### config.mk
export PLATFORM = ihp-sg13g2
export DESIGN_NAME = q_episode_ctrl
export DESIGN_NICKNAME = d
export VERILOG_FILES = /design/src/rtl/q_pkg.sv /design/src/rtl/q_episode_ctrl.sv
export SDC_FILE = /design/constraint.sdc
export NUM_CORES = 1
export LEC_CHECK = 0
export ABC_AREA = 0
export ABC_CLOCK_PERIOD_IN_PS = 1200
export BUFFER_PORTS_ARGS = -buffer_cell sg13g2_buf_1
export CAP_MARGIN = 30
export CORE_MARGIN = 24
export CORE_UTILIZATION = 50
export DETAILED_ROUTE_END_ITERATION = 10
export PLACE_DENSITY = 0.78
export SYNTH_ARGS = -nofsm -noshare
export SYNTH_HDL_FRONTEND = slang
export SYNTH_SLANG_ARGS = --single-unit
### constraint.sdc
create_clock -name clk -period 1.2 [get_ports clk]
set_input_delay 0.06 -clock clk [delete_from_list [all_inputs] [get_ports clk]]
set_output_delay 0.06 -clock clk [all_outputs]
set_load 0.01 [all_outputs]
### src/rtl/q_pkg.sv
// Shared types and constants for the Q-learning episode controller.
package q_pkg;

  typedef enum logic [2:0] {
    StIdle,
    StInit,
    StReqAct,
    StStep,
    StWait,
    StUpdate,
    StEpEnd,
    StFinish
  } state_e;

  localparam int unsigned MAZE_CELLS = 36;

  localparam logic [3:0] ACT_UP    = 4'd0;
  localparam logic [3:0] ACT_RIGHT = 4'd1;
  localparam logic [3:0] ACT_DOWN  = 4'd2;
  localparam logic [3:0] ACT_LEFT  = 4'd3;

  localparam int unsigned DEFAULT_START_STATE = 1;
  localparam int unsigned DEFAULT_GOAL_STATE  = 36;

endpackage

### src/rtl/q_episode_ctrl.sv
// Episode/step sequencer for a maze Q-learning datapath: requests actions,
// launches steps, tracks the current cell and counts steps and episodes.
module q_episode_ctrl
  import q_pkg::*;
#(
  parameter int unsigned NUM_EPISODES = 100,
  parameter int unsigned MAX_STEPS    = 64,
  parameter int unsigned START_STATE  = DEFAULT_START_STATE,
  parameter int unsigned GOAL_STATE   = DEFAULT_GOAL_STATE
) (
  input  logic        clk,
  input  logic        rst,
  input  logic        start,
  input  logic        abort,
  input  logic        act_valid,
  input  logic [3:0]  action,
  input  logic        step_done,
  input  logic [5:0]  next_state,
  output logic        act_req,
  output logic        step_req,
  output logic [3:0]  action_q,
  output logic [5:0]  maze_state,
  output logic        loop_start,
  output logic        trial_stop,
  output logic [15:0] episode_count,
  output logic [7:0]  step_count,
  output logic        busy,
  output logic        done,
  output logic        err
);

  localparam logic [15:0] NumEp   = 16'(NUM_EPISODES);
  localparam logic [7:0]  MaxSt   = 8'(MAX_STEPS);
  localparam logic [5:0]  StartSt = 6'(START_STATE);
  localparam logic [5:0]  GoalSt  = 6'(GOAL_STATE);
  localparam logic [5:0]  Cells   = 6'(MAZE_CELLS);

  state_e     state_q, state_d;
  logic [5:0] ns_q;
  logic [5:0] upd_state;
  logic       ns_ok, at_goal, last_step, last_ep, aborting;

  always_comb begin
    aborting  = abort && (state_q != StIdle);
    ns_ok     = (ns_q != 6'd0) && (ns_q <= Cells);
    // An out-of-range result leaves the agent where it was.
    upd_state = ns_ok ? ns_q : maze_state;
    at_goal   = (upd_state == GoalSt);
    last_step = (step_count >= MaxSt - 8'd1);
    last_ep   = (episode_count >= NumEp - 16'd1);
  end

  always_ff @(posedge clk or negedge rst) begin
    if (!rst) begin
      state_q       <= StIdle;
      maze_state    <= StartSt;
      action_q      <= 4'd0;
      episode_count <= 16'd0;
      step_count    <= 8'd0;
      err           <= 1'b0;
      ns_q          <= 6'd0;
    end else begin
      state_q <= state_d;
      if (!aborting) begin
        unique case (state_q)
          StIdle: begin
            if (start) begin
              episode_count <= 16'd0;
              err           <= 1'b0;
            end
          end
          StInit: begin
            maze_state <= StartSt;
            step_count <= 8'd0;
          end
          StReqAct: if (act_valid) action_q <= action;
          StWait:   if (step_done) ns_q <= next_state;
          StUpdate: begin
            maze_state <= upd_state;
            if (!ns_ok) err <= 1'b1;
            if (step_count != MaxSt) step_count <= step_count + 8'd1;
          end
          StEpEnd: if (episode_count != NumEp) episode_count <= episode_count + 16'd1;
          default: ;
        endcase
      end
    end
  end

  always_comb begin
    state_d = state_q;
    if (aborting) begin
      state_d = StIdle;
    end else begin
      unique case (state_q)
        StIdle:   if (start) state_d = StInit;
        StInit:   state_d = StReqAct;
        StReqAct: if (act_valid) state_d = StStep;
        StStep:   state_d = StWait;
        StWait:   if (step_done) state_d = StUpdate;
        StUpdate: state_d = (at_goal || last_step) ? StEpEnd : StReqAct;
        StEpEnd:  state_d = last_ep ? StFinish : StInit;
        StFinish: if (!start) state_d = StIdle;
        default:  state_d = StIdle;
      endcase
    end
  end

  // Handshake outputs are suppressed while an abort is being taken.
  always_comb begin
    act_req    = (state_q == StReqAct) && !abort;
    step_req   = (state_q == StStep) && !abort;
    loop_start = (state_q == StInit) && (episode_count == 16'd0) && !abort;
    trial_stop = (state_q == StEpEnd) && !abort;
    busy       = (state_q != StIdle) && (state_q != StFinish);
    done       = (state_q == StFinish);
  end

endmodule

==> impl_metrics.sql, run 1 <==
INSERT INTO impl_metrics (metric_group, metric, value, unit) VALUES
('outcome', 'status', 'finished with violations', ''),
('outcome', 'violations', 'setup timing', ''),
('final_layout', 'finalNetCount', '437', ''),
('detailed_routing', 'metal4WireLength', '580', 'um'),
('timing', 'max_transition_viols_final', '0', ''),
('critical_path', 'cp.arrival', '1350', 'ps'),
('power', 'power.total', '4.89', 'mW'),
('clocking', 'cts_tree', 'done', ''),
('timing', 'portion_of_the_clock_cycle_consumed_by_the_worst_path_in_the_final_layout', '104', '%'),
('synthesis', 'avgSynthCellArea', '15.7', 'um^2'),
('synthesis', 'synth_top_area_share', '47.9', '%'),
('timing', 'grt_setup_unrepaired', 'yes', ''),
('final_layout', 'mostFrequentLayoutCells', 'buf_1, dfrbpq_1, inv_1, o21ai_1, nand2_1', ''),
('synthesis', 'synth.yosys.warnings', '1', ''),
('detailed_routing', 'metal3_length', '4.21', 'mm'),
('job', 'cap_violations', '0', ''),
('power', 'power-per-cell-area', '838', 'nW/um^2'),
('synthesis', 'netlist_area', '4500', 'um^2'),
('critical_path', 'end_kind', 'register', ''),
('synthesis', 'synth-seq-cells', '44', ''),
('global_route', 'overflow', '0', ''),
('floorplanning', 'starting_density_of_the_core', '52.5', '%'),
('synthesis', 'post_synth_inst_count', '287', ''),
('clocking', 'clk-insertion-delay-late', '230', 'ps'),
('synthesis', 'synth_top_cells_by_area', 'dfrbpq_1, o21ai_1, mux2_1, nand2_1, nor3_1', ''),
('timing', 'timing.fmax', '0.804', 'GHz'),
('placement', 'port-buffer-count', '56', ''),
('clocking', 'cts-buffers-inserted', '9', ''),
('final_layout', 'drive_above_1_share', '15.7', '%'),
('floorplanning', 'die_height', '143', 'um'),
('critical_path', 'cp-start-kind', 'register', ''),
('power', 'power.leakage', '200', 'nW'),
('worst_hold_path', 'holdCritPathClass', 'input pin to register', ''),
('timing', 'timing_hold_violations_final', '0', ''),
('placement', 'post-place-ws', '-35.5', 'ps'),
('critical_path', 'worstSetupStartpoint', 'state_q[2]', ''),
('detailed_routing', 'routed_length_per_placed_instance', '24.1', 'um'),
('critical_path', 'required', '1310', 'ps'),
('timing', 'finalWorstSetupSlack', '-44.5', 'ps'),
('synthesis', 'synthesis.nets', '303', ''),
('detailed_routing', 'via_per_inst', '5.95', ''),
('global_route', 'pin_count_of_the_biggest_net_entering_global_routing', '9', ''),
('global_route', 'grt_first_pass_wirelength', '15.7', 'mm'),
('synthesis', 'synth.distinct_cells', '31', ''),
('final_layout', 'insertedDiodeCount', '0', ''),
('global_route', 'groute.usage.overall', '6.92', '%'),
('detailed_routing', 'drcViolationCount', '0', ''),
('timing', 'worst_relative_slew_slack', '89.2', '%'),
('timing', 'pins_over_their_fanout_limit', '0', ''),
('final_layout', 'flow.area_growth_from_synthesis', '29.8', '%'),
('final_layout', 'post_layout_utilization_of_the_core', '68.1', '%'),
('placement', 'gpl.final_weighted_congestion', '0.470', ''),
('final_layout', 'most_common_cell_after_layout_fill_and_taps_aside', 'buf_1', ''),
('floorplanning', 'floorplan_die_area', '20400', 'um^2'),
('clocking', 'cts_root_buf', 'buf_4', ''),
('critical_path', 'cp_max_fo', '6', ''),
('detailed_routing', 'metal2_wl', '5.48', 'mm'),
('clocking', 'path_clk_slew', '50', 'ps'),
('timing', 'worstMarginPinSlew', '271', 'ps'),
('timing', 'skew', '7.63', 'ps'),
('power', 'max-vdd-ir-drop', '0.00723', 'V'),
('global_route', 'antenna_found_initial', '0', ''),
('timing', 'setup_viol', '6', ''),
('placement', 'dp.final_hpwl', '7.91', 'mm'),
('clocking', 'cts-root-to-sink-buffers', '2', ''),
('detailed_routing', 'ant_nets', '0', ''),
('clocking', 'clkSinkCount', '44', ''),
('critical_path', 'worstReg2RegStart', 'state_q[2]', ''),
('detailed_routing', 'drtIter0Drc', '211', ''),
('clocking', 'htree_levels', '3', ''),
('final_layout', 'layoutNonFillerInstCount', '426', '');
metrics by stage:
step / hold slack [ps] / instance area, um^2 / TNS, ps
after floorplan: 113 / 4510 / 0
after global placement: 250 / 5360 / 0
after detailed placement: 251 / 5360 / -144
after CTS: 2.81 / 5610 / -15.2
after global routing: 1.08 / 5840 / -1230
final: 18.0 / 5840 / -111
path summary, 6_finish.rpt:
check | endpoint | slack (ps) | depth (start not counted)
setup / recovery | episode_count[3] | -40 | 8
hold / removal | ns_q[5] | 20 | 2
setup reg to reg | episode_count[3] | -40 | 8
hold reg to reg | maze_state[0] | 300 | 2
max in group asynchronous | step_count[5] | 690 | 3
min in group asynchronous | episode_count[5] | 170 | 1
report_power, final:
| part | internal, mW | switching, mW | total (mW) |
|---|---|---|---|
| sequential | 2.43 | 0.189 | 2.62 |
| combinational | 0.769 | 0.842 | 1.61 |
| clock | 0.314 | 0.348 | 0.663 |
state kept, by name, indices dropped and copies added, names as in the netlist:
name and flops:
action_q 4, step_count 8, ns_q 6, episode_count 16, err 1, maze_state 6, state_q 3
worst max-delay path, stage by stage, from the launching register on:
cell,delay [ps]
dfrbpq_2,210
buf_8,80
nand3b_1,70
nor3_2,50
a221oi_1,200
buf_8,140
nand4_1,170
xor2_1,140
nor2_1,60
cell type report:
| class | count | area, um^2 |
|---|---|---|
| Clock inverter | 4 | 21.8 |
| Clock buffer | 12 | 152 |
| Timing Repair Buffer | 133 | 1140 |
| Sequential cell | 44 | 2170 |
| Inverter | 27 | 147 |
| Fill cell | 441 | 2740 |
| Multi-Input combinational cell | 206 | 2200 |
routing by layer:
metal	GRT usage (%)	vias up	share of wire (%)
Metal2	18.8	1109	53
Metal4	0.0230	3	5.6
Metal3	9.95	96	41
Metal5	0	-	0.068
Metal1	-	1326	-
timing repair:
item | CTS | global route
hold buffers | 0 | 4
setup buffers | 2 | 8
hold endpoints to repair | 0 | 4
pin swaps | 4 | 15
resized for setup | 9 | 27
endpoints found under the setup margin | 15 | 43
cell usage after synthesis:
master    instances
xor2_1            6
nor2b_1           4
or3_1             1
and2_1            6
or2_1             2
buf_1             8
nor3_1           18
nand3_1          13
nand2b_1          2
nor3_2            1
nand2_1          24
a21oi_1          10
a221oi_1          3
inv_1            27
o21ai_1          30
nand3b_1          4
and4_1            3
a21o_1            9
nor4_1            9
buf_8             1
and3_1            1
dfrbpq_1         44
and3_2            2
a22oi_1          13
nor2_1           20
nand2_2           1
nor2_2            1
nand4_1           8
mux2_1           13
nor2b_2           2
buf_2             1
cells by family (layout without fill, tap and decap cells):
logic type | after synthesis | count (layout) | share of synthesized area [%]
AOI/OAI and AO/OA | 65 | 65 | 14.7
xor gates and xnor gates | 6 | 6 | 1.94
buffers and inverters | 37 | 176 | 5.28
DFF | 44 | 44 | 47.9
muxes | 13 | 13 | 5.24
and+or+nand+nor | 122 | 122 | 24.9
(Power assumes the default switching activity.)
==> run 2, diff against run 1 <==
- ABC_CLOCK_PERIOD_IN_PS: 1200 -> 1400
- CORE_ASPECT_RATIO: not set -> 0.6
- CORE_UTILIZATION: 50 -> 55
- PLACE_DENSITY: 0.78 -> 0.81
- clock period: 1.2 -> 1.4 ns (I/O delays scaled with it)
==> run 2 against run 1 <==
  * The flow now finishes without violations
  * First-iteration DRC count down 5.7%
  * Critical path type unchanged
  * Clock-buffer cell count down 3
  * Combinational power down 30%
  * Sequential power down 14%
  * Highest routed layer unchanged
  * Clock power down 19%
  * Largest power group unchanged
  * Sequential share of layout area up 3.4 points
  * Non-clock buffer count down 36
  * Design area down 9.2%
  * Global-route usage about the same
==> impl_metrics.sql, run 2 (synthesis results as in run 1) <==
INSERT INTO impl_metrics (metric_group, metric, value, unit) VALUES
('timing', 'timing.fmax', '0.775', 'GHz'),
('floorplanning', 'die_height', '118', 'um'),
('worst_hold_path', 'hold-path-cell-count', '2', ''),
('timing', 'grt_setup_unrepaired', 'no', ''),
('critical_path', 'cp-start-kind', 'register', ''),
('floorplanning', 'num_io_pins', '57', ''),
('global_route', 'pin_count_of_the_biggest_net_entering_global_routing', '9', ''),
('timing', 'portion_of_the_clock_cycle_consumed_by_the_worst_path_in_the_final_layout', '92.2', '%'),
('final_layout', 'insertedDiodeCount', '0', ''),
('critical_path', 'reg2regPathDepth', '8', ''),
('clocking', 'cts_tree', 'done', ''),
('critical_path', 'crit_slowest_cell', 'dfrbpq_1', ''),
('floorplanning', 'fp.dieW', '165', 'um'),
('critical_path', 'critical_path.reg2reg.endpoint', 'episode_count[9]', ''),
('global_route', 'metal2_usage', '15.8', '%'),
('detailed_routing', 'drcViolationCount', '0', ''),
('global_route', 'groute.usage.overall', '6.91', '%'),
('detailed_routing', 'ant_nets', '0', ''),
('final_layout', 'finalNetCount', '401', ''),
('placement', 'place_area', '5110', 'um^2'),
('global_route', 'grt_first_pass_wirelength', '15.2', 'mm'),
('detailed_routing', 'routed_length_per_placed_instance', '25.0', 'um'),
('global_route', 'global_route.usage.metal3', '12.2', '%'),
('floorplanning', 'placement_rows', '17', ''),
('final_layout', 'drive_above_1_share', '6.20', '%'),
('critical_path', 'cp.arrival', '1400', 'ps'),
('detailed_routing', 'detailroute.via_count', '2388', ''),
('floorplanning', 'well_tap_count', '0', ''),
('placement', 'gpl.final_weighted_congestion', '0.493', ''),
('global_route', 'grtUsagemetal4', '0', '%'),
('timing', 'tns', '0', 'ps'),
('final_layout', 'most_common_cell_after_layout_fill_and_taps_aside', 'buf_1', ''),
('clocking', 'path_clk_slew', '50', 'ps'),
('clocking', 'cts-buffers-inserted', '9', ''),
('timing', 'max_transition_viols_final', '0', ''),
('timing', 'setup_viol', '0', ''),
('detailed_routing', 'drtIter0Drc', '199', ''),
('clocking', 'cts_post_setup_buffers_inserted', '0', ''),
('placement', 'port-buffer-count', '56', ''),
('power', 'power-per-cell-area', '742', 'nW/um^2'),
('critical_path', 'cp_slowest_stage_delay', '230', 'ps'),
('timing', 'timing_hold_violations_final', '0', ''),
('timing', 'pins_over_their_fanout_limit', '0', ''),
('detailed_routing', 'detailedRoute.firstPassIterationCount', '4', ''),
('timing', 'worst_relative_slew_slack', '89.2', '%'),
('global_route', 'overflow', '0', ''),
('power', 'max-vdd-ir-drop', '0.00802', 'V'),
('outcome', 'status', 'finished, final reports clean', ''),
('clocking', 'clkSinkCount', '44', ''),
('critical_path', 'end_kind', 'register', ''),
('power', 'power.leakage', '166', 'nW'),
('floorplanning', 'starting_density_of_the_core', '60.0', '%'),
('detailed_routing', 'metal2_wl', '4.64', 'mm'),
('critical_path', 'r2r_setup_slack', '110', 'ps'),
('timing', 'worstMarginPinSlew', '271', 'ps'),
('power', 'power.total', '3.93', 'mW'),
('final_layout', 'mostFrequentLayoutCells', 'buf_1, dfrbpq_1, inv_1, o21ai_1, nand2_1', ''),
('detailed_routing', 'metal4WireLength', '230', 'um'),
('timing', 'skew', '11.4', 'ps'),
('final_layout', 'flow.area_growth_from_synthesis', '17.8', '%'),
('critical_path', 'required', '1510', 'ps'),
('critical_path', 'worstReg2RegStart', 'episode_count[3]', ''),
('clocking', 'htree_levels', '3', ''),
('critical_path', 'timing.setup.critical_path_class', 'register to register', ''),
('critical_path', 'worstPathCellList', 'nor4_1 > and4_1 > a221oi_1 > buf_2 > buf_1 > o21ai_1 > nand2_1 > o21ai_1', ''),
('final_layout', 'layout.cell_area.non_filler', '5300', 'um^2'),
('detailed_routing', 'detail_route.wirelength', '9.67', 'mm'),
('worst_hold_path', 'holdCritPathClass', 'input pin to register', ''),
('worst_hold_path', 'worst_hold_path.endpoint', 'ns_q[5]', ''),
('placement', 'dp.final_hpwl', '7.68', 'mm'),
('floorplanning', 'floorplan_die_area', '19500', 'um^2'),
('critical_path', 'cp_common_cell', 'o21ai_1', ''),
('clocking', 'cts_root_buf', 'buf_4', ''),
('timing', 'final.min_clock_period', '1290', 'ps'),
('job', 'cap_violations', '0', ''),
('detailed_routing', 'via_per_inst', '6.17', ''),
('detailed_routing', 'metal3_length', '4.76', 'mm'),
('clocking', 'clk-insertion-delay-late', '240', 'ps'),
('final_layout', 'largest_reg_flops', '16', ''),
('final_layout', 'largest-register', 'episode_count', ''),
('floorplanning', 'floorplan.core_area', '7500', 'um^2'),
('critical_path', 'cp_max_fo', '8', ''),
('global_route', 'vias_in_the_first_global_route', '2448', ''),
('global_route', 'gr-max-usage-layer', 'Metal2', ''),
('global_route', 'antenna_found_initial', '0', ''),
('worst_hold_path', 'hold_start', 'next_state[5]', ''),
('final_layout', 'biggestRegsByFlops', 'episode_count x16, step_count x8', ''),
('clocking', 'cts-root-to-sink-buffers', '2', '');
-- run 2: final cells by class --
cell class | instances | area (um^2)
repair buffers | 97 | 724
fillers | 342 | 2200
clock buffers | 9 | 131
flip-flops and latches | 44 | 2160
multi-input cells | 206 | 2120
clock inverters | 4 | 21.8
inverters | 27 | 147
-- run 2: metrics by stage --
step | instances | setup WS [ps] | hold slack (ps) | utilization (%)
after floorplan | 287 | 149 | 123 | -
after global placement | 373 | 142 | 259 | 68.2
after detailed placement | 373 | 91.8 | 261 | 68.2
after CTS | 386 | 69.0 | 9.36 | 70.2
after global routing | 387 | 11.4 | 1.04 | 70.7
final | 387 | 110 | 19.9 | 70.7
-- run 2: worst max path at each step --
stage                      start                 to  slack, ps  cells after the start
2_1_floorplan   episode_count[0]  episode_count[12]        150                      7
3_3_place_gp   episode_count[12]  episode_count[11]        140                      8
3_5_place_dp   episode_count[12]   episode_count[9]         90                      8
4_1_cts        episode_count[12]   episode_count[9]         70                      8
5_1_grt               state_q[2]  episode_count[13]         10                      7
6_report        episode_count[3]   episode_count[9]        110                      8
-- run 2: critical path, delay by kind of cell (launching register included) --
| family | cells | cell delay [ps] |
|---|---|---|
| AO/OA/AOI/OAI | 3 | 200 |
| buffers and inverters | 2 | 230 |
| flip-flops | 1 | 230 |
| AND/OR/NAND/NOR | 3 | 500 |
-- run 2: report_power, final --
group          switching (mW)  internal (mW)
sequential              0.185           2.08
clock                   0.295          0.245
combinational           0.645          0.480
total                    1.13           2.80
-- run 2: what timing repair did --
item / CTS / global route
endpoints found under the hold margin: 0 / 1
resized for setup: 0 / 5
hold buffers: 0 / 1
endpoints found under the setup margin: 0 / 12
-- run 2: metal layers --
metal,share of wire [%],vias to the layer above
Metal3,49,53
Metal2,48,1074
Metal4,2.4,3
Metal5,0.46,-
Metal1,-,1258
==> run 3, diff against run 2 <==
- CORE_UTILIZATION: 55 -> 44
- GPL_ROUTABILITY_DRIVEN: not set -> 0
- PLACE_DENSITY: 0.81 -> 0.67
==> run 3 against run 2 <==
  * Setup slack got worse by 12 ps
  * Sequential share of layout area shrank 0.56 points
  * Total power up 0.34%
  * Sequential cell count did not move
  * Clock-buffer cell count unchanged
  * Hold slack worse by 1.3 ps
  * Non-clock buffer count increased by 4
  * Critical path depth increased by 1
  * Die area increased by 16%
  * Critical path type unchanged
  * Largest cell class unchanged
==> impl_metrics.sql, run 3 (synthesis results as in run 1) <==
INSERT INTO impl_metrics (metric_group, metric, value, unit) VALUES
('outcome', 'status', 'finished, final reports clean', ''),
('worst_hold_path', 'holdCritPathClass', 'input pin to register', ''),
('power', 'power-per-cell-area', '734', 'nW/um^2'),
('detailed_routing', 'metal4WireLength', '158', 'um'),
('final_layout', 'insertedDiodeCount', '0', ''),
('clocking', 'cts-buffers-inserted', '9', ''),
('timing', 'timing_hold_violations_final', '0', ''),
('final_layout', 'drive_above_1_share', '6.14', '%'),
('critical_path', 'cp-start-kind', 'register', ''),
('timing', 'final.min_clock_period', '1300', 'ps'),
('detailed_routing', 'metal2_wl', '4.71', 'mm'),
('critical_path', 'crit_slowest_cell', 'dfrbpq_1', ''),
('global_route', 'pin_count_of_the_biggest_net_entering_global_routing', '9', ''),
('global_route', 'vias_in_the_first_global_route', '2483', ''),
('timing', 'pins_over_their_fanout_limit', '0', ''),
('final_layout', 'biggestRegsByFlops', 'episode_count x16, step_count x8', ''),
('power', 'p_clk_share', '13.7', '%'),
('power', 'pwr-share-seq', '57.4', '%'),
('detailed_routing', 'metal3_length', '5.16', 'mm'),
('global_route', 'grt_first_pass_wirelength', '15.7', 'mm'),
('timing', 'worstMarginPinSlew', '291', 'ps'),
('job', 'cap_violations', '0', ''),
('critical_path', 'timing.setup.critical_path_class', 'register to register', ''),
('final_layout', 'layout.cell_area.non_filler', '5370', 'um^2'),
('detailed_routing', 'ant_nets', '0', ''),
('clocking', 'cts_root_buf', 'buf_4', ''),
('floorplanning', 'floorplan_die_area', '22600', 'um^2'),
('timing', 'setup_viol', '0', ''),
('final_layout', 'largest_reg_flops', '16', ''),
('detailed_routing', 'detail_route.wirelength', '10.0', 'mm'),
('critical_path', 'cp_max_fo', '7', ''),
('power', 'max-vdd-ir-drop', '0.0120', 'V'),
('placement', 'place_area', '5120', 'um^2'),
('detailed_routing', 'detailedRoute.firstPassIterationCount', '4', ''),
('floorplanning', 'placement_rows', '20', ''),
('timing', 'tns', '0', 'ps'),
('floorplanning', 'well_tap_count', '0', ''),
('critical_path', 'end_kind', 'register', ''),
('critical_path', 'cp_common_cell', 'buf_2', ''),
('detailed_routing', 'routed_length_per_placed_instance', '25.6', 'um'),
('power', 'power.total', '3.94', 'mW'),
('detailed_routing', 'via_per_inst', '6.00', ''),
('timing', 'fin_worst_hold_slack', '18.6', 'ps'),
('floorplanning', 'floorplan.core_area', '9830', 'um^2'),
('clocking', 'clk-insertion-delay-late', '240', 'ps'),
('global_route', 'overflow', '0', ''),
('critical_path', 'cp_slowest_stage_delay', '210', 'ps'),
('power', 'switching_share', '28.8', '%'),
('power', 'power.leakage', '297', 'nW'),
('clocking', 'path_clk_slew', '50', 'ps'),
('final_layout', 'most_common_cell_after_layout_fill_and_taps_aside', 'buf_1', ''),
('final_layout', 'largest-register', 'episode_count', ''),
('detailed_routing', 'detailroute.via_count', '2346', ''),
('critical_path', 'required', '1510', 'ps'),
('detailed_routing', 'drcViolationCount', '0', ''),
('timing', 'skew', '12.0', 'ps'),
('placement', 'port-buffer-count', '56', ''),
('timing', 'max_transition_viols_final', '0', ''),
('clocking', 'cts_tree', 'done', ''),
('clocking', 'clkSinkCount', '44', ''),
('power', 'power_switching', '1.13', 'mW'),
('timing', 'portion_of_the_clock_cycle_consumed_by_the_worst_path_in_the_final_layout', '93.0', '%'),
('critical_path', 'cp.arrival', '1410', 'ps'),
('global_route', 'groute.usage.overall', '6.21', '%'),
('floorplanning', 'die_height', '126', 'um'),
('power', 'intPower', '2.81', 'mW'),
('timing', 'worst_relative_slew_slack', '88.4', '%'),
('detailed_routing', 'drtIter0Drc', '129', ''),
('critical_path', 'worstPathCellList', 'buf_1 > nor2_2 > nand2_2 > a221oi_1 > buf_2 > buf_2 > nand3_1 > xor2_1 > nor2_1', ''),
('floorplanning', 'starting_density_of_the_core', '45.8', '%'),
('clocking', 'htree_levels', '3', ''),
('global_route', 'antenna_found_initial', '0', ''),
('final_layout', 'flow.area_growth_from_synthesis', '19.4', '%'),
('floorplanning', 'fp.dieW', '179', 'um'),
('clocking', 'cts-root-to-sink-buffers', '2', ''),
('final_layout', 'finalNetCount', '405', ''),
('power', 'comb_power_share', '28.8', '%'),
('floorplanning', 'num_io_pins', '57', ''),
('placement', 'dp.final_hpwl', '8.06', 'mm'),
('final_layout', 'mostFrequentLayoutCells', 'buf_1, dfrbpq_1, inv_1, o21ai_1, nand2_1', ''),
('timing', 'timing.fmax', '0.768', 'GHz');
-- run 3: changes by cell type in the layout (fill, tap and decap cells not counted) --
cell / delta
dlygate4sd3_1: +4
buf_2: -1
buf_4: +1
nand2_1: +1
nand2_2: -1
nor3_1: -1
nor3_2: +1
-- run 3: timing repair --
action	in CTS	in global routing
endpoints found under the setup margin	2	7
hold buffers	0	5
pin swaps	0	1
gates resized for setup	1	4
cloned	0	0
setup buffers	0	0
endpoints found under the hold margin	0	5
-- run 3: final timing paths --
| path | cells after the start | slack [ps] | end | from |
|---|---|---|---|---|
| setup / recovery | 9 | 100 | episode_count[7] | state_q[2] |
| hold / removal | 2 | 20 | ns_q[4] | next_state[4] |
| setup reg to reg | 9 | 100 | episode_count[7] | state_q[2] |
| hold reg to reg | 2 | 300 | maze_state[0] | maze_state[0] |
| max in group asynchronous | 3 | 860 | episode_count[13] | rst |
| min in group asynchronous | 1 | 170 | maze_state[4] | rst |
-- run 3: power by group through the flow --
stage	sequential, mW	clock, mW	combinational [mW]
2_1_floorplan	2.28	0	0.714
3_3_place_gp	2.28	0	1.10
3_5_place_dp	2.29	0	1.12
4_1_cts	2.26	0.553	1.12
5_1_grt	2.29	0.604	1.27
6_report	2.27	0.541	1.14
-- run 3: cell type report --
cell class	count	area [um^2]
Clock buffer	9	131
Clock inverter	4	21.8
Fill cell	574	4460
Inverter	27	147
Multi-Input combinational cell	206	2120
Sequential cell	44	2160
Timing Repair Buffer	101	795
-- run 3: per-stage QoR --
stage / instances / setup slack (ps) / util [%]
after global placement: 373 / 83.5 / 52.0
final: 391 / 97.7 / 54.6
after floorplan: 287 / 149 / -
after global routing: 391 / -1.44 / 54.6
after detailed placement: 373 / 23.0 / 52.0
after CTS: 386 / 19.4 / 53.7
-- run 3: critical path: cells and delay by family (launching register included) --
kind / cells / cell delay (ps)
compound gates: 1 / 140
flops: 1 / 210
simple gates: 4 / 320
buf+inv: 3 / 380
xor+xnor: 1 / 120
-- run 3: layer usage --
metal   track usage [%]  share of wire, %
Metal5                0                 0
Metal4                0               1.6
Metal2             13.9                47
Metal3             11.2                51
